`config.mk`:
```
export PLATFORM = asap7
export DESIGN_NAME = operand_fetch
export DESIGN_NICKNAME = d
export VERILOG_FILES = /design/src/rtl/operand_fetch.sv
export SDC_FILE = /design/constraint.sdc
export NUM_CORES = 1
export LEC_CHECK = 0
export ABC_AREA = 1
export BUFFER_PORTS_ARGS = -buffer_cell BUFx2_ASAP7_75t_R
export CAP_MARGIN = 30
export CORE_ASPECT_RATIO = 0.9
export CORE_UTILIZATION = 55
export CORNER = BC
export DETAILED_ROUTE_END_ITERATION = 10
export GPL_ROUTABILITY_DRIVEN = 0
export PLACE_DENSITY_LB_ADDON = 0.25
export SLEW_MARGIN = 20
export SYNTH_ARGS = -nofsm -noshare
export SYNTH_HDL_FRONTEND = slang
export SYNTH_SLANG_ARGS = --single-unit
```
`constraint.sdc`:
```
# times in ps, capacitances in fF
create_clock -name clk -period 305 [get_ports clk]
set_clock_uncertainty 10 [all_clocks]
set_input_delay 61 -clock clk [delete_from_list [all_inputs] [get_ports clk]]
set_output_delay 61 -clock clk [all_outputs]
set_load 3 [all_outputs]
```
`src/rtl/operand_fetch.sv`:
```
// Two-stage operand fetch: F waits on the one-cycle register-file read, O presents
// resolved operands; write-backs are forwarded at every point an operand can go stale.
module operand_fetch #(
   parameter int DATA_WIDTH = 32,
   parameter int REG_NUM    = 32,
   localparam int AW        = $clog2(REG_NUM)
) (
   input  logic                  clk,
   input  logic                  rst,
   input  logic                  req_valid,
   output logic                  req_ready,
   input  logic [AW-1:0]         req_rs1,
   input  logic [AW-1:0]         req_rs2,
   input  logic [AW-1:0]         req_rd,
   input  logic                  wb_valid,
   input  logic [AW-1:0]         wb_addr,
   input  logic [DATA_WIDTH-1:0] wb_data,
   output logic [AW-1:0]         rs1_addr,
   output logic [AW-1:0]         rs2_addr,
   input  logic [DATA_WIDTH-1:0] rs1_data,
   input  logic [DATA_WIDTH-1:0] rs2_data,
   output logic [AW-1:0]         rd_addr,
   output logic [DATA_WIDTH-1:0] rd_data,
   output logic                  rd_wren,
   output logic                  op_valid,
   input  logic                  op_ready,
   output logic [DATA_WIDTH-1:0] op_a,
   output logic [DATA_WIDTH-1:0] op_b,
   output logic [AW-1:0]         op_rd
);

   // Handshakes: a transfer happens on a cycle where valid && ready are both high;
   // a source holds valid and its payload stable until that cycle.

   logic                  f_valid_q, f_valid_d;
   logic                  f_fresh_q, f_fresh_d;
   logic [AW-1:0]         f_rs1_q, f_rs1_d;
   logic [AW-1:0]         f_rs2_q, f_rs2_d;
   logic [AW-1:0]         f_rd_q, f_rd_d;
   logic                  f_byp_a_q, f_byp_a_d;
   logic                  f_byp_b_q, f_byp_b_d;
   logic [DATA_WIDTH-1:0] f_data_a_q, f_data_a_d;
   logic [DATA_WIDTH-1:0] f_data_b_q, f_data_b_d;

   logic                  op_valid_q, op_valid_d;
   logic [DATA_WIDTH-1:0] op_a_q, op_a_d;
   logic [DATA_WIDTH-1:0] op_b_q, op_b_d;
   logic [AW-1:0]         op_rd_q, op_rd_d;
   logic [AW-1:0]         op_rs1_q, op_rs1_d;
   logic [AW-1:0]         op_rs2_q, op_rs2_d;

   logic f_adv, accept;
   logic hit_req_a, hit_req_b, hit_f_a, hit_f_b, hit_o_a, hit_o_b;

   function automatic logic [DATA_WIDTH-1:0] resolve(
      input logic [AW-1:0]         rs,
      input logic                  hit,
      input logic [DATA_WIDTH-1:0] wdata,
      input logic                  byp,
      input logic [DATA_WIDTH-1:0] bdata,
      input logic [DATA_WIDTH-1:0] rdata
   );
      if (rs == '0)   return '0;
      else if (hit)   return wdata;
      else if (byp)   return bdata;
      else            return rdata;
   endfunction

   assign rs1_addr = req_rs1;
   assign rs2_addr = req_rs2;
   assign rd_addr  = wb_addr;
   assign rd_data  = wb_data;
   assign rd_wren  = wb_valid && (wb_addr != '0);

   assign f_adv     = f_valid_q && (!op_valid_q || op_ready);
   assign req_ready = !f_valid_q || f_adv;
   assign accept    = req_valid && req_ready;

   assign hit_req_a = rd_wren && (wb_addr == req_rs1);
   assign hit_req_b = rd_wren && (wb_addr == req_rs2);
   assign hit_f_a   = rd_wren && (wb_addr == f_rs1_q);
   assign hit_f_b   = rd_wren && (wb_addr == f_rs2_q);
   assign hit_o_a   = rd_wren && (wb_addr == op_rs1_q);
   assign hit_o_b   = rd_wren && (wb_addr == op_rs2_q);

   always_comb begin
      f_valid_d  = f_valid_q;
      f_fresh_d  = f_fresh_q;
      f_rs1_d    = f_rs1_q;
      f_rs2_d    = f_rs2_q;
      f_rd_d     = f_rd_q;
      f_byp_a_d  = f_byp_a_q;
      f_byp_b_d  = f_byp_b_q;
      f_data_a_d = f_data_a_q;
      f_data_b_d = f_data_b_q;
      if (accept) begin
         f_valid_d  = 1'b1;
         f_fresh_d  = 1'b1;
         f_rs1_d    = req_rs1;
         f_rs2_d    = req_rs2;
         f_rd_d     = req_rd;
         f_byp_a_d  = hit_req_a;
         f_byp_b_d  = hit_req_b;
         f_data_a_d = wb_data;
         f_data_b_d = wb_data;
      end else if (f_adv) begin
         f_valid_d = 1'b0;
         f_fresh_d = 1'b0;
         f_byp_a_d = 1'b0;
         f_byp_b_d = 1'b0;
      end else if (f_valid_q) begin
         // Stalled in F: the read data is only valid in the first F cycle, so
         // latch it then and keep following write-backs afterwards.
         f_fresh_d = 1'b0;
         if (hit_f_a) begin
            f_byp_a_d  = 1'b1;
            f_data_a_d = wb_data;
         end else if (f_fresh_q && !f_byp_a_q) begin
            f_byp_a_d  = 1'b1;
            f_data_a_d = rs1_data;
         end
         if (hit_f_b) begin
            f_byp_b_d  = 1'b1;
            f_data_b_d = wb_data;
         end else if (f_fresh_q && !f_byp_b_q) begin
            f_byp_b_d  = 1'b1;
            f_data_b_d = rs2_data;
         end
      end
   end

   always_comb begin
      op_valid_d = op_valid_q;
      op_a_d     = op_a_q;
      op_b_d     = op_b_q;
      op_rd_d    = op_rd_q;
      op_rs1_d   = op_rs1_q;
      op_rs2_d   = op_rs2_q;
      if (f_adv) begin
         op_valid_d = 1'b1;
         op_a_d     = resolve(f_rs1_q, hit_f_a, wb_data, f_byp_a_q, f_data_a_q, rs1_data);
         op_b_d     = resolve(f_rs2_q, hit_f_b, wb_data, f_byp_b_q, f_data_b_q, rs2_data);
         op_rd_d    = f_rd_q;
         op_rs1_d   = f_rs1_q;
         op_rs2_d   = f_rs2_q;
      end else if (op_valid_q && op_ready) begin
         op_valid_d = 1'b0;
      end else if (op_valid_q) begin
         if (hit_o_a) op_a_d = wb_data;
         if (hit_o_b) op_b_d = wb_data;
      end
   end

   always_ff @(posedge clk or negedge rst) begin
      if (!rst) begin
         f_valid_q  <= 1'b0;
         f_fresh_q  <= 1'b0;
         f_rs1_q    <= '0;
         f_rs2_q    <= '0;
         f_rd_q     <= '0;
         f_byp_a_q  <= 1'b0;
         f_byp_b_q  <= 1'b0;
         f_data_a_q <= '0;
         f_data_b_q <= '0;
         op_valid_q <= 1'b0;
         op_a_q     <= '0;
         op_b_q     <= '0;
         op_rd_q    <= '0;
         op_rs1_q   <= '0;
         op_rs2_q   <= '0;
      end else begin
         f_valid_q  <= f_valid_d;
         f_fresh_q  <= f_fresh_d;
         f_rs1_q    <= f_rs1_d;
         f_rs2_q    <= f_rs2_d;
         f_rd_q     <= f_rd_d;
         f_byp_a_q  <= f_byp_a_d;
         f_byp_b_q  <= f_byp_b_d;
         f_data_a_q <= f_data_a_d;
         f_data_b_q <= f_data_b_d;
         op_valid_q <= op_valid_d;
         op_a_q     <= op_a_d;
         op_b_q     <= op_b_d;
         op_rd_q    <= op_rd_d;
         op_rs1_q   <= op_rs1_d;
         op_rs2_q   <= op_rs2_d;
      end
   end

   assign op_valid = op_valid_q;
   assign op_a     = op_a_q;
   assign op_b     = op_b_q;
   assign op_rd    = op_rd_q;

endmodule

```
Word-level counts from Yosys, hierarchy flattened
Cells that the tools add are included.
{"block": "word_totals", "register_bits": 163, "input_bits": 121, "output_inout_bits": 119, "word_cells": 102}
{"block": "classes", "n_eq_ne": 8, "muxes": 41, "n_reduce_logical": 38}
{"cell": "32-bit two-way mux", "count": 24}
{"cell": "5-bit == test", "count": 6}
{"cell": "1-bit two-way mux", "count": 17}
{"cell": "1-bit logical AND", "count": 12}
{"cell": "3-bit AND reduction", "count": 4}
{"cell": "2-bit nonzero test", "count": 6}
{"cell": "5-bit logical NOT", "count": 2}
{"cell": "3-bit nonzero test", "count": 3}
{"cell": "4-bit nonzero test", "count": 2}
{"cell": "5-bit nonzero test", "count": 1}
{"cell": "1-bit logical NOT", "count": 4}
{"cell": "2-bit AND reduction", "count": 2}
{"cell": "1-bit logical OR", "count": 2}
{"cell": "2-bit by 1-bit inequality test with 1-bit output (second input constant)", "count": 1}
{"cell": "2-bit inequality test (second input constant)", "count": 1}

Depth between registers and ports, before layout
Gate-level depths: netlist of run 1.
{"block": "depth", "word_depth": 7, "mapped_depth": 10, "ltp_nobuf": 8}

Least setup slack after synthesis of run 1
OpenSTA, ideal clock, no wires.
{"block": "synth_path", "path_type": "in2reg", "start": "in wb_addr[0]", "end": "reg f_data_a_q[10]", "setup_time_ps": 15.0, "arrival_time_ps": 239.1, "setup_slack_ps": 40.8, "path_stages": 10, "cell_sequence": "BUFx2 > NOR2x1 > NAND2x1 > OAI21x1 > NOR2x2 > AOI21x1 > AOI21x1 > BUFx3 > OAI21x1 > NAND2x1"}
{"block": "synth_between", "elab_chain_cells": 7}
{"element": "start, declared", "line": "16", "text": "input logic [AW-1:0] wb_addr,"}
{"element": "5-bit nonzero test", "line": "73", "text": "assign rd_wren = wb_valid && (wb_addr != '0);"}
{"element": "1-bit logical AND", "line": "73"}
{"element": "1-bit logical AND *", "line": "81", "text": "assign hit_f_a = rd_wren && (wb_addr == f_rs1_q);"}
{"element": "32-bit two-way mux", "line": "115", "text": "if (hit_f_a) begin"}
{"element": "32-bit two-way mux", "line": "111", "text": "end else if (f_valid_q) begin"}
{"element": "32-bit two-way mux", "line": "106", "text": "end else if (f_adv) begin"}
{"element": "32-bit two-way mux", "line": "96", "text": "if (accept) begin"}
{"element": "end signal, assigned", "line": "179", "text": "f_data_a_q <= f_data_a_d;"}
{"element": "end, declared", "line": "42", "text": "logic [DATA_WIDTH-1:0] f_data_a_q, f_data_a_d;"}
Mark *: on every way between the ends. The rest lies on a longest branch, timed or not. The select of a mux whose other input is x is not followed.
A chain may end at the register's enable or synchronous reset.

Final worst setup path of run 1
{"block": "layout_path", "start": "reg f_valid_q", "end": "reg f_data_a_q[28]"}
{"block": "layout_between", "elab_chain_cells": 5}
{"element": "start, declared", "line": "35", "text": "logic f_valid_q, f_valid_d;"}
{"element": "start signal, assigned", "line": "172", "text": "f_valid_q <= f_valid_d;"}
{"element": "1-bit logical NOT or 1-bit logical AND (tied branches)", "line": "76, 75"}
{"element": "1-bit logical OR", "line": "76", "text": "assign req_ready = !f_valid_q || f_adv;"}
{"element": "1-bit logical AND", "line": "77", "text": "assign accept = req_valid && req_ready;"}
{"element": "2-bit by 1-bit inequality test with 1-bit output (no source line) (tied with other cells)"}
{"element": "3-bit AND reduction (no source line)"}
Parallel ways exist; a longest one is shown, timed or not.

==> results.json, run 1 <==
{
  "cp_common_cell": "NAND2x1",
  "wl_per_cell_um": 2.20,
  "die_area_sq_um": 400,
  "worst-path-buf-inv": 3,
  "crit_path_cell_trace": "INVx1 -> NAND2x1 -> AND2x2 -> INVx1 -> OAI21x1 -> OAI21x1 -> BUFx3 -> NAND2x1 -> NAND2x1",
  "dr.pass1.iters": 4,
  "path_class": "reg -> reg",
  "fin_nets": 1956,
  "clk_latency_ps": 66,
  "htree_levels": 4,
  "core_area_sq_um": 316,
  "status": "finished with violations",
  "drc_errors": 0,
  "ys_warn_count": 1,
  "hold_class": "in -> async",
  "synth_top_area_cell": "DFFASRHQNx1",
  "pre_cts_slack_ps": 26.7,
  "synth_flop_cell": "DFFASRHQNx1",
  "synthTopCellsByArea": "DFFASRHQNx1, OAI21x1, NAND2x1, NOR2x1, AOI21x1",
  "r2r_cells": 9,
  "critical_path.max_stage_delay_ps": 55,
  "rsz0062_at_grt": "false",
  "reg2reg_to": "f_data_a_q[28]",
  "grt_pass1_vias": 12703,
  "synthArstFlopShare_pct": 100,
  "path_delay_family": "buffers and inverters",
  "synth_commonest_cells": "NAND2x1, NOR2x1, INVx1, OAI21x1, DFFASRHQNx1",
  "yosysMostFrequentCell": "NAND2x1",
  "grt_pass1_wl_um": 6690,
  "fin_util_pct": 65.9,
  "ant_nets": 0,
  "crit_path_max_fanout": 17,
  "arrival_ps": 320,
  "vias_per_cell": 6.99,
  "drive_above_1_share_pct": 22.5,
  "syn_inst": 1486,
  "r2r_start": "f_valid_q",
  "vdd_drop_max_v": 0.00519,
  "setup_slack_ps": 23.3,
  "cts_tree": "done",
  "slowest_stage": "DFFASRHQNx1",
  "start_kind": "register",
  "grt_overflow": 0,
  "failed_checks": "negative hold slack",
  "reg2reg_slack_ps": 23,
  "clk_pin_slew_ps": 15,
  "cp-end-kind": "register",
  "finalHoldViolCount": 1,
  "wl_um": 4340,
  "syn_area_sq_um": 178,
  "maxCapViolCount": 0,
  "ys_ff_latch": 163,
  "num_antenna_cells": 0,
  "period_share_pct": 92.3,
  "period_minus_slack_ps": 282,
  "num_rows": 62,
  "worst_slew_pin_slew_ps": 128,
  "hold_ws_ps": -0.0638,
  "grt_max_degree": 51,
  "portBuffers": 239,
  "die_h_um": 19.1,
  "vias": 13790,
  "fp.dieW_um": 21.0,
  "dpl.hpwl_um": 3250,
  "nFillCells": 1825,
  "grt_use_total_pct": 13.2,
  "synth_cell_types": 25,
  "finalNonFillerCells": 1972,
  "syn-mean-instance-area_sq_um": 0.120,
  "final_max_slew_viol_count": 0,
  "yosysSeqAreaShare_pct": 34.7,
  "yosysTopAreaCellShare_pct": 34.7,
  "setup_viol": 0,
  "placed_cells": 1918,
  "clock-sinks": 163,
  "cts_max_path_buffers": 2,
  "max_freq_mhz": 3550,
  "cts_root_buf": "BUFx4",
  "power.density_nw_per_um2": 15200,
  "fin_setup_tns_ps": 0,
  "total_leakage_power_nw": 101,
  "pin_count": 240,
  "cp.required_ps": 344,
  "start_util_pct": 56.4,
  "slew_headroom_pct": 60.1,
  "cts_resized": 0,
  "areaGrowthSynthToFinish_pct": 17.0,
  "numCtsBuffers": 17,
  "drtIter0Drc": 222
}
[stage by stage]
stage | total power, mW | hold WS (ps) | cell area, sq um
final | 3.18 | -0.0638 | 209
after global routing | 3.27 | 0.0790 | 209
after CTS | 3.17 | 0.217 | 208
after detailed placement | 2.44 | 35.5 | 201
after global placement | 2.43 | 34.9 | 201
after floorplan | 2.16 | 33.3 | 185
[layout make-up]
type | instances | area (sq um) | area share (%)
Sequential cell | 163 | 61.8 | 29.6
Clock inverter | 11 | 1.72 | 0.825
Inverter | 214 | 9.40 | 4.51
Clock buffer | 21 | 3.92 | 1.88
Multi-Input combinational cell | 968 | 96.8 | 46.4
Timing Repair Buffer | 308 | 24.3 | 11.6
Tie cell | 163 | 7.13 | 3.42
Tap cell | 124 | 3.62 | 1.73
[worst max path at each step]
stage | cells past startpoint | endpoint | startpoint
6_report | 9 | f_data_a_q[28] | f_valid_q
3_3_place_gp | 10 | op_a[29] | wb_addr[1]
2_1_floorplan | 10 | f_data_a_q[10] | wb_addr[0]
5_1_grt | 9 | f_data_a_q[26] | f_valid_q
3_5_place_dp | 10 | op_a[27] | wb_addr[1]
4_1_cts | 3 | req_ready | f_valid_q
[cells in the final DEF, fill, tap and decap left out, drive strengths merged]
cell	netlist	layout
OAI21	211	211
AND5	1	1
AND4	1	1
OR2	1	1
OA21	33	33
DFFASRHQN	163	163
AND3	4	4
XOR2	9	9
INV	214	222
NAND3	5	5
NOR3	1	1
AND2	6	6
NOR2	229	229
BUF	140	329
XNOR2	21	21
AO21	113	113
CKINVDC	0	3
NAND2	248	248
AOI21	85	85
TIEHI	1	163
[state kept, by name (all words and copies together) (netlist names), 5 cells and up]
register	count
op_a	32
f_rs1_q	5
op_rs1_q	5
f_data_a_q	32
f_rs2_q	5
f_data_b_q	32
op_rs2_q	5
op_b	32
f_rd_q	5
op_rd	5
[worst reg2reg max path: cells and delay by family, from the launching register on]
kind                   cells  stage delay (ps)
buffers and inverters      3               90
AND/OR/NAND/NOR            4               73
flip-flops                 1               55
AO/OA/AOI/OAI              2               37
[kinds of logic (layout without fill, tap and decap cells)]
kind of cell	Yosys count	count (layout)	share of synthesized area [%]
AO/OA/AOI/OAI	442	442	26.8
XOR/XNOR	30	30	2.70
buffers and inverters	354	554	11.1
flip-flops	163	163	34.7
other	1	163	0.0245
AND/OR/NAND/NOR	496	496	24.7
[layer usage]
metal	wire (um)	up-vias	global-route usage [%]	part of all wire, %
M1	-	5105	-	-
M2	1440	7471	30.4	33
M3	2140	1047	26.5	49
M4	551	167	3.40	13
M5	205	0	4.40	4.7
M6	0	0	0	0
M7	0	-	0	0
[power breakdown]
part	switching, mW	internal (mW)	leakage [nW]
Sequential	0.0914	0.924	18.8
Clock	0.357	0.382	4.54
Combinational	0.876	0.545	78.0
[timing repair]
action | CTS | global route
setup buffers | 0 | 0
hold endpoints to repair | 9 | 13
hold buffers | 9 | 13
Power figures use the tool's default switching activity.
==> run 2, diff against run 1 <==
--- a/config.mk
+++ b/config.mk
@@ -5,7 +5,6 @@
 export SDC_FILE = /design/constraint.sdc
 export NUM_CORES = 1
 export LEC_CHECK = 0
-export ABC_AREA = 1
 export BUFFER_PORTS_ARGS = -buffer_cell BUFx2_ASAP7_75t_R
 export CAP_MARGIN = 30
 export CORE_ASPECT_RATIO = 0.9
==> run 2 against run 1 <==
  * The run now ends clean
  * Flip-flop and latch count unchanged
  * Critical endpoint is now req_ready
  * Sequential share of layout area up 3.8 points
  * Global-route usage up 0.15 points
  * Die area down 10%
  * Critical path depth down 5
==> results.json, run 2 <==
{
  "status": "finished, final reports clean",
  "pin_count": 240,
  "p_switching_mw": 1.02,
  "final_max_slew_viol_count": 0,
  "r2r_cells": 8,
  "slowest_stage": "DFFASRHQNx1",
  "cts_resized": 0,
  "synth_cell_types": 30,
  "vias": 12786,
  "drtIter0Drc": 517,
  "yosysMostFrequentCell": "DFFASRHQNx1",
  "htree_levels": 4,
  "pwr-share-comb_pct": 38.3,
  "clk_pin_slew_ps": 16,
  "cts_tree": "done",
  "synthArstFlopShare_pct": 100,
  "grtUsagem2_pct": 31.8,
  "path_delay_family": "flip-flops",
  "postPlaceCellArea_sq_um": 179,
  "hold_buffers": 5,
  "synthTopCellsByArea": "DFFASRHQNx1, OA21x2, BUFx2, AO221x1, AO22x1",
  "worst-path-buf-inv": 3,
  "total_leakage_power_nw": 87.1,
  "clk_latency_ps": 65,
  "reg2reg_to": "f_data_a_q[19]",
  "final_area_sq_um": 185,
  "numCtsBuffers": 17,
  "startpoint": "f_valid_q",
  "num_antenna_cells": 0,
  "clkPwrFrac_pct": 25.1,
  "setup_viol": 0,
  "cp_common_cell": "INVx1",
  "maxCapViolCount": 0,
  "areaGrowthSynthToFinish_pct": 17.1,
  "drc_errors": 0,
  "fin_setup_tns_ps": 0,
  "ys_ff_latch": 163,
  "path_class": "reg -> out",
  "syn-mean-instance-area_sq_um": 0.138,
  "reg2reg_slack_ps": 37,
  "grt_max_degree": 65,
  "grt_pass1_vias": 11465,
  "hold_class": "in -> async",
  "use_m3_pct": 26.4,
  "postCtsSetupBuffers": 0,
  "grt_overflow": 0,
  "yosysSeqAreaShare_pct": 39.2,
  "cts_max_path_buffers": 2,
  "vias_per_cell": 8.03,
  "fp.dieW_um": 19.8,
  "final_cell_mix": "BUFx2, DFFASRHQNx1, TIEHIx1",
  "critical_path.max_stage_delay_ps": 61,
  "grt_busiest_layer": "M2",
  "num_rows": 59,
  "fin_nets": 1583,
  "start_kind": "register",
  "p_int_mw": 1.84,
  "drive_above_1_share_pct": 43.0,
  "dpl.hpwl_um": 2800,
  "finalHoldViolCount": 0,
  "ys_warn_count": 1,
  "synth_flop_cell": "DFFASRHQNx1",
  "die_area_sq_um": 359,
  "portBuffers": 239,
  "core_area_sq_um": 284,
  "syn_area_sq_um": 158,
  "p_seq_share_pct": 36.6,
  "synth_top_area_cell": "DFFASRHQNx1",
  "die_h_um": 18.1,
  "period_share_pct": 89.0,
  "pre_cts_slack_ps": 8.10,
  "synth_commonest_cells": "DFFASRHQNx1, INVx1, BUFx2, OA21x2, AND2x2",
  "slew_headroom_pct": 57.1,
  "use_m4_pct": 4.15,
  "endpoint": "req_ready",
  "start_util_pct": 55.6,
  "grt_use_total_pct": 13.3,
  "worst_slew_pin_slew_ps": 137,
  "crit_path_cell_trace": "INVx1 -> AND2x2 -> INVx1 -> BUFx2",
  "clock-sinks": 163,
  "yosysTopAreaCellShare_pct": 39.2,
  "grt_pass1_wl_um": 6030,
  "rsz0062_at_grt": "false",
  "cp-end-kind": "primary output",
  "sw_frac_of_total_pct": 35.7,
  "power.density_nw_per_um2": 15500,
  "mostFrequentLayoutCell": "BUFx2",
  "cp.required_ps": 234,
  "setup_slack_ps": 33.5,
  "arrival_ps": 200,
  "cts_root_buf": "BUFx4",
  "syn_inst": 1141,
  "dr.pass1.iters": 5,
  "period_minus_slack_ps": 271,
  "max_freq_mhz": 3680,
  "wl_per_cell_um": 2.52,
  "r2r_start": "f_valid_q",
  "crit_path_max_fanout": 8,
  "vdd_drop_max_v": 0.00620,
  "p_total_mw": 2.86,
  "wl_um": 4010,
  "cp.depth": 4,
  "ant_nets": 0
}
[run 2: changes by cell type after synthesis, moves of 21 or more]
cell	previous run	this run
AND2x2	6	78
OA33x2	0	32
OA21x2	33	103
OR2x2	1	25
OAI21x1	211	0
AO21x1	113	71
NOR2x1	228	69
AO22x1	0	64
AO32x1	0	21
AO221x1	0	65
NAND2x1	247	38
INVx1	212	143
AOI21x1	85	14
OA31x2	0	32
[run 2: through the flow]
step           hold slack, ps  util (%)  cells
2_1_floorplan            29.4         -   1303
3_3_place_gp             30.6      63.0   1551
3_5_place_dp             30.8      63.0   1551
4_1_cts               0.00767      64.9   1588
5_1_grt                 0.109      65.1   1593
6_report                 1.79      65.1   1593
[run 2: final cells by class]
| cell class | instances | area, sq um |
|---|---|---|
| clock buffers | 19 | 3.67 |
| well taps | 118 | 3.44 |
| inverters | 143 | 6.25 |
| clock inverters | 13 | 1.44 |
| flip-flops and latches | 163 | 61.8 |
| fillers | 1532 | 99.1 |
| multi-input cells | 683 | 78.2 |
| repair buffers | 291 | 22.8 |
| tie cells | 163 | 7.13 |
[run 2: kinds of logic (layout without fill, tap and decap cells)]
logic type                count (synthesis)  in the layout  share of synthesized area, %
AOI/OAI and AO/OA                       418            418                          33.2
xor gates and xnor gates                 26             26                          2.64
buffers and inverters                   294            466                          11.2
DFF                                     163            163                          39.2
other                                     1            163                        0.0277
and+or+nand+nor                         239            239                          13.7
[run 2: how the worst min path moves through the flow]
stage	start	endpoint	slack [ps]
floorplan	op_rs1_q[0]	op_rs1_q[0]	29
global placement	op_rs1_q[2]	op_rs1_q[2]	31
detailed placement	op_rs1_q[1]	op_rs1_q[1]	31
CTS	req_rs2[3]	f_rs2_q[3]	0.008
global route	req_rs1[1]	f_rs1_q[1]	0.1
finish	rst	op_b[22]	2
[run 2: layer usage]
layer / share of wire (%) / wire length (um)
M2: 32 / 1300
M3: 47 / 1900
M4: 16 / 648
M5: 4.0 / 159
M6: 0.050 / 2
M7: 0 / 0
[run 2: power groups by stage]
stage | registers, mW | clock network, mW | logic, mW
6_report | 1.05 | 0.717 | 1.10
5_1_grt | 1.06 | 0.743 | 1.14
4_1_cts | 1.05 | 0.719 | 1.09
3_5_place_dp | 1.06 | 0 | 1.09
3_3_place_gp | 1.06 | 0 | 1.08
2_1_floorplan | 1.05 | 0 | 0.852
==> run 3, diff against run 2 <==
--- a/config.mk
+++ b/config.mk
@@ -7,7 +7,7 @@
 export LEC_CHECK = 0
 export BUFFER_PORTS_ARGS = -buffer_cell BUFx2_ASAP7_75t_R
 export CAP_MARGIN = 30
-export CORE_ASPECT_RATIO = 0.9
+export CORE_ASPECT_RATIO = 0.7
 export CORE_UTILIZATION = 55
 export CORNER = BC
 export DETAILED_ROUTE_END_ITERATION = 10
==> run 3 against run 2 <==
  * Cell count shrank 0.56%
  * Largest power group unchanged
  * Non-clock buffer count is 5 higher
  * Hold slack better by 0.88 ps
  * Design area shrank 0.21%
  * Maximum frequency rose by 1.4%
  * Critical endpoint unchanged
  * Die area grew 0.27%
==> results.json, run 3 (synthesized netlist as in run 2, its figures left out) <==
{
  "status": "finished, final reports clean",
  "portBuffers": 239,
  "areaGrowthSynthToFinish_pct": 16.9,
  "vdd_drop_max_v": 0.00523,
  "wl_um": 4200,
  "drc_errors": 0,
  "min_path_cells": 2,
  "maxCapViolCount": 0,
  "final_cell_mix": "BUFx2, DFFASRHQNx1, TIEHIx1",
  "start_kind": "register",
  "cp-end-kind": "primary output",
  "worst_slew_pin_slew_ps": 125,
  "slew_headroom_pct": 61.1,
  "pre_cts_slack_ps": 18.5,
  "arrival_ps": 197,
  "r2r_start": "f_valid_q",
  "mostFrequentLayoutCell": "BUFx2",
  "cp_common_cell": "INVx1",
  "dpl.hpwl_um": 2950,
  "postCtsSetupBuffers": 0,
  "hold_end": "f_rs2_q[3]",
  "grt_max_degree": 65,
  "hold_class": "in -> reg",
  "path_delay_family": "flip-flops",
  "vias_per_cell": 8.10,
  "r2r_cells": 8,
  "period_share_pct": 87.8,
  "num_antenna_cells": 0,
  "grt_pass1_vias": 11281,
  "clk_latency_ps": 64,
  "rsz0062_at_grt": "false",
  "crit_path_cell_trace": "INVx1 -> AND2x2 -> INVx1 -> BUFx2",
  "pin_count": 240,
  "cts_tree": "done",
  "die_area_sq_um": 360,
  "wl_per_cell_um": 2.65,
  "grt_use_total_pct": 13.8,
  "fp.dieW_um": 22.2,
  "path_class": "reg -> out",
  "worst-path-buf-inv": 3,
  "die_h_um": 16.2,
  "reg2reg_to": "f_data_b_q[19]",
  "drt-m2-wl_um": 1410,
  "grt_pass1_wl_um": 6270,
  "cp.required_ps": 234,
  "ant_nets": 0,
  "hp-start": "req_rs2[3]",
  "clk_pin_slew_ps": 14,
  "reg2reg_slack_ps": 41,
  "wl_m4_um": 702,
  "setup_slack_ps": 37.2,
  "finalHoldViolCount": 0,
  "period_minus_slack_ps": 268,
  "dr.pass1.iters": 5,
  "htree_levels": 4,
  "cts_max_path_buffers": 2,
  "core_area_sq_um": 284,
  "clock-sinks": 163,
  "num_rows": 52,
  "crit_path_max_fanout": 8,
  "total_leakage_power_nw": 87.2,
  "max_freq_mhz": 3730,
  "cts_root_buf": "BUFx4",
  "wl_m3_um": 1880,
  "fin_nets": 1588,
  "grt_overflow": 0,
  "drtIter0Drc": 480,
  "fin_setup_tns_ps": 0,
  "slowest_stage": "DFFASRHQNx1",
  "critical_path.max_stage_delay_ps": 60,
  "power.density_nw_per_um2": 15600,
  "vias": 12836,
  "drive_above_1_share_pct": 43.2,
  "final_max_slew_viol_count": 0,
  "setup_viol": 0,
  "start_util_pct": 55.6,
  "numCtsBuffers": 17
}
[run 3: cell count changes in the layout (fill, tap and decap cells not counted), sizes merged]
cell,delta
BUF,+7
CKINVDC,-1
INV,-1
[run 3: how the worst max path moves through the flow]
stage | to | depth (start not counted) | slack [ps] | startpoint
after floorplan | f_data_b_q[0] | 9 | 32 | wb_addr[4]
after global routing | req_ready | 4 | 31 | f_valid_q
after detailed placement | f_data_b_q[25] | 8 | 19 | wb_addr[3]
after global placement | f_data_b_q[23] | 9 | 21 | wb_addr[4]
after CTS | req_ready | 4 | 38 | op_valid
final | req_ready | 4 | 37 | f_valid_q
[run 3: cell type report]
cell class              count  area [sq um]
flip-flops and latches    163          61.8
clock inverters            11         0.933
tie cells                 163          7.13
fillers                  1514          99.2
repair buffers            296          23.1
well taps                 104          3.03
clock buffers              21          3.92
multi-input cells         683          78.2
inverters                 143          6.25
[run 3: power by group]
group	switching [mW]	internal (mW)
registers	0.112	0.938
logic	0.564	0.540
clock network	0.339	0.375
[run 3: worst reg2reg max path: stages (launching register included)]
cell and delay (ps):
DFFASRHQNx1 60, INVx1 19, AND2x2 19, INVx1 14
AND2x2 20, INVx1 17, BUFx3 34, AO21x1 36
OA31x2 21
[run 3: metal layers]
metal  vias to the layer above  share of wire [%]  global-route usage (%)
M2                        6695                 34                    34.5
M3                        1403                 45                    25.4
M1                        4490                  -                       -
M7                           -                  0                       0
M4                         246                 17                    3.93
M6                           0                  0                       0
M5                           2                4.9                    4.03
[run 3: repair_timing]
action	4_1_cts	5_1_grt
endpoints found under the hold margin	22	2
resized for setup	0	0
hold buffers	6	2
[run 3: through the flow]
stage	utilization, %	hold WS [ps]	instances	total power [mW]	instance area [sq um]
floorplan	-	29.4	1303	1.90	165
CTS	65.0	0.673	1582	2.86	184
global placement	63.1	30.3	1544	2.15	179
detailed placement	63.1	30.9	1544	2.16	179
global route	65.0	0.146	1584	2.95	184
finish	65.0	2.67	1584	2.87	184
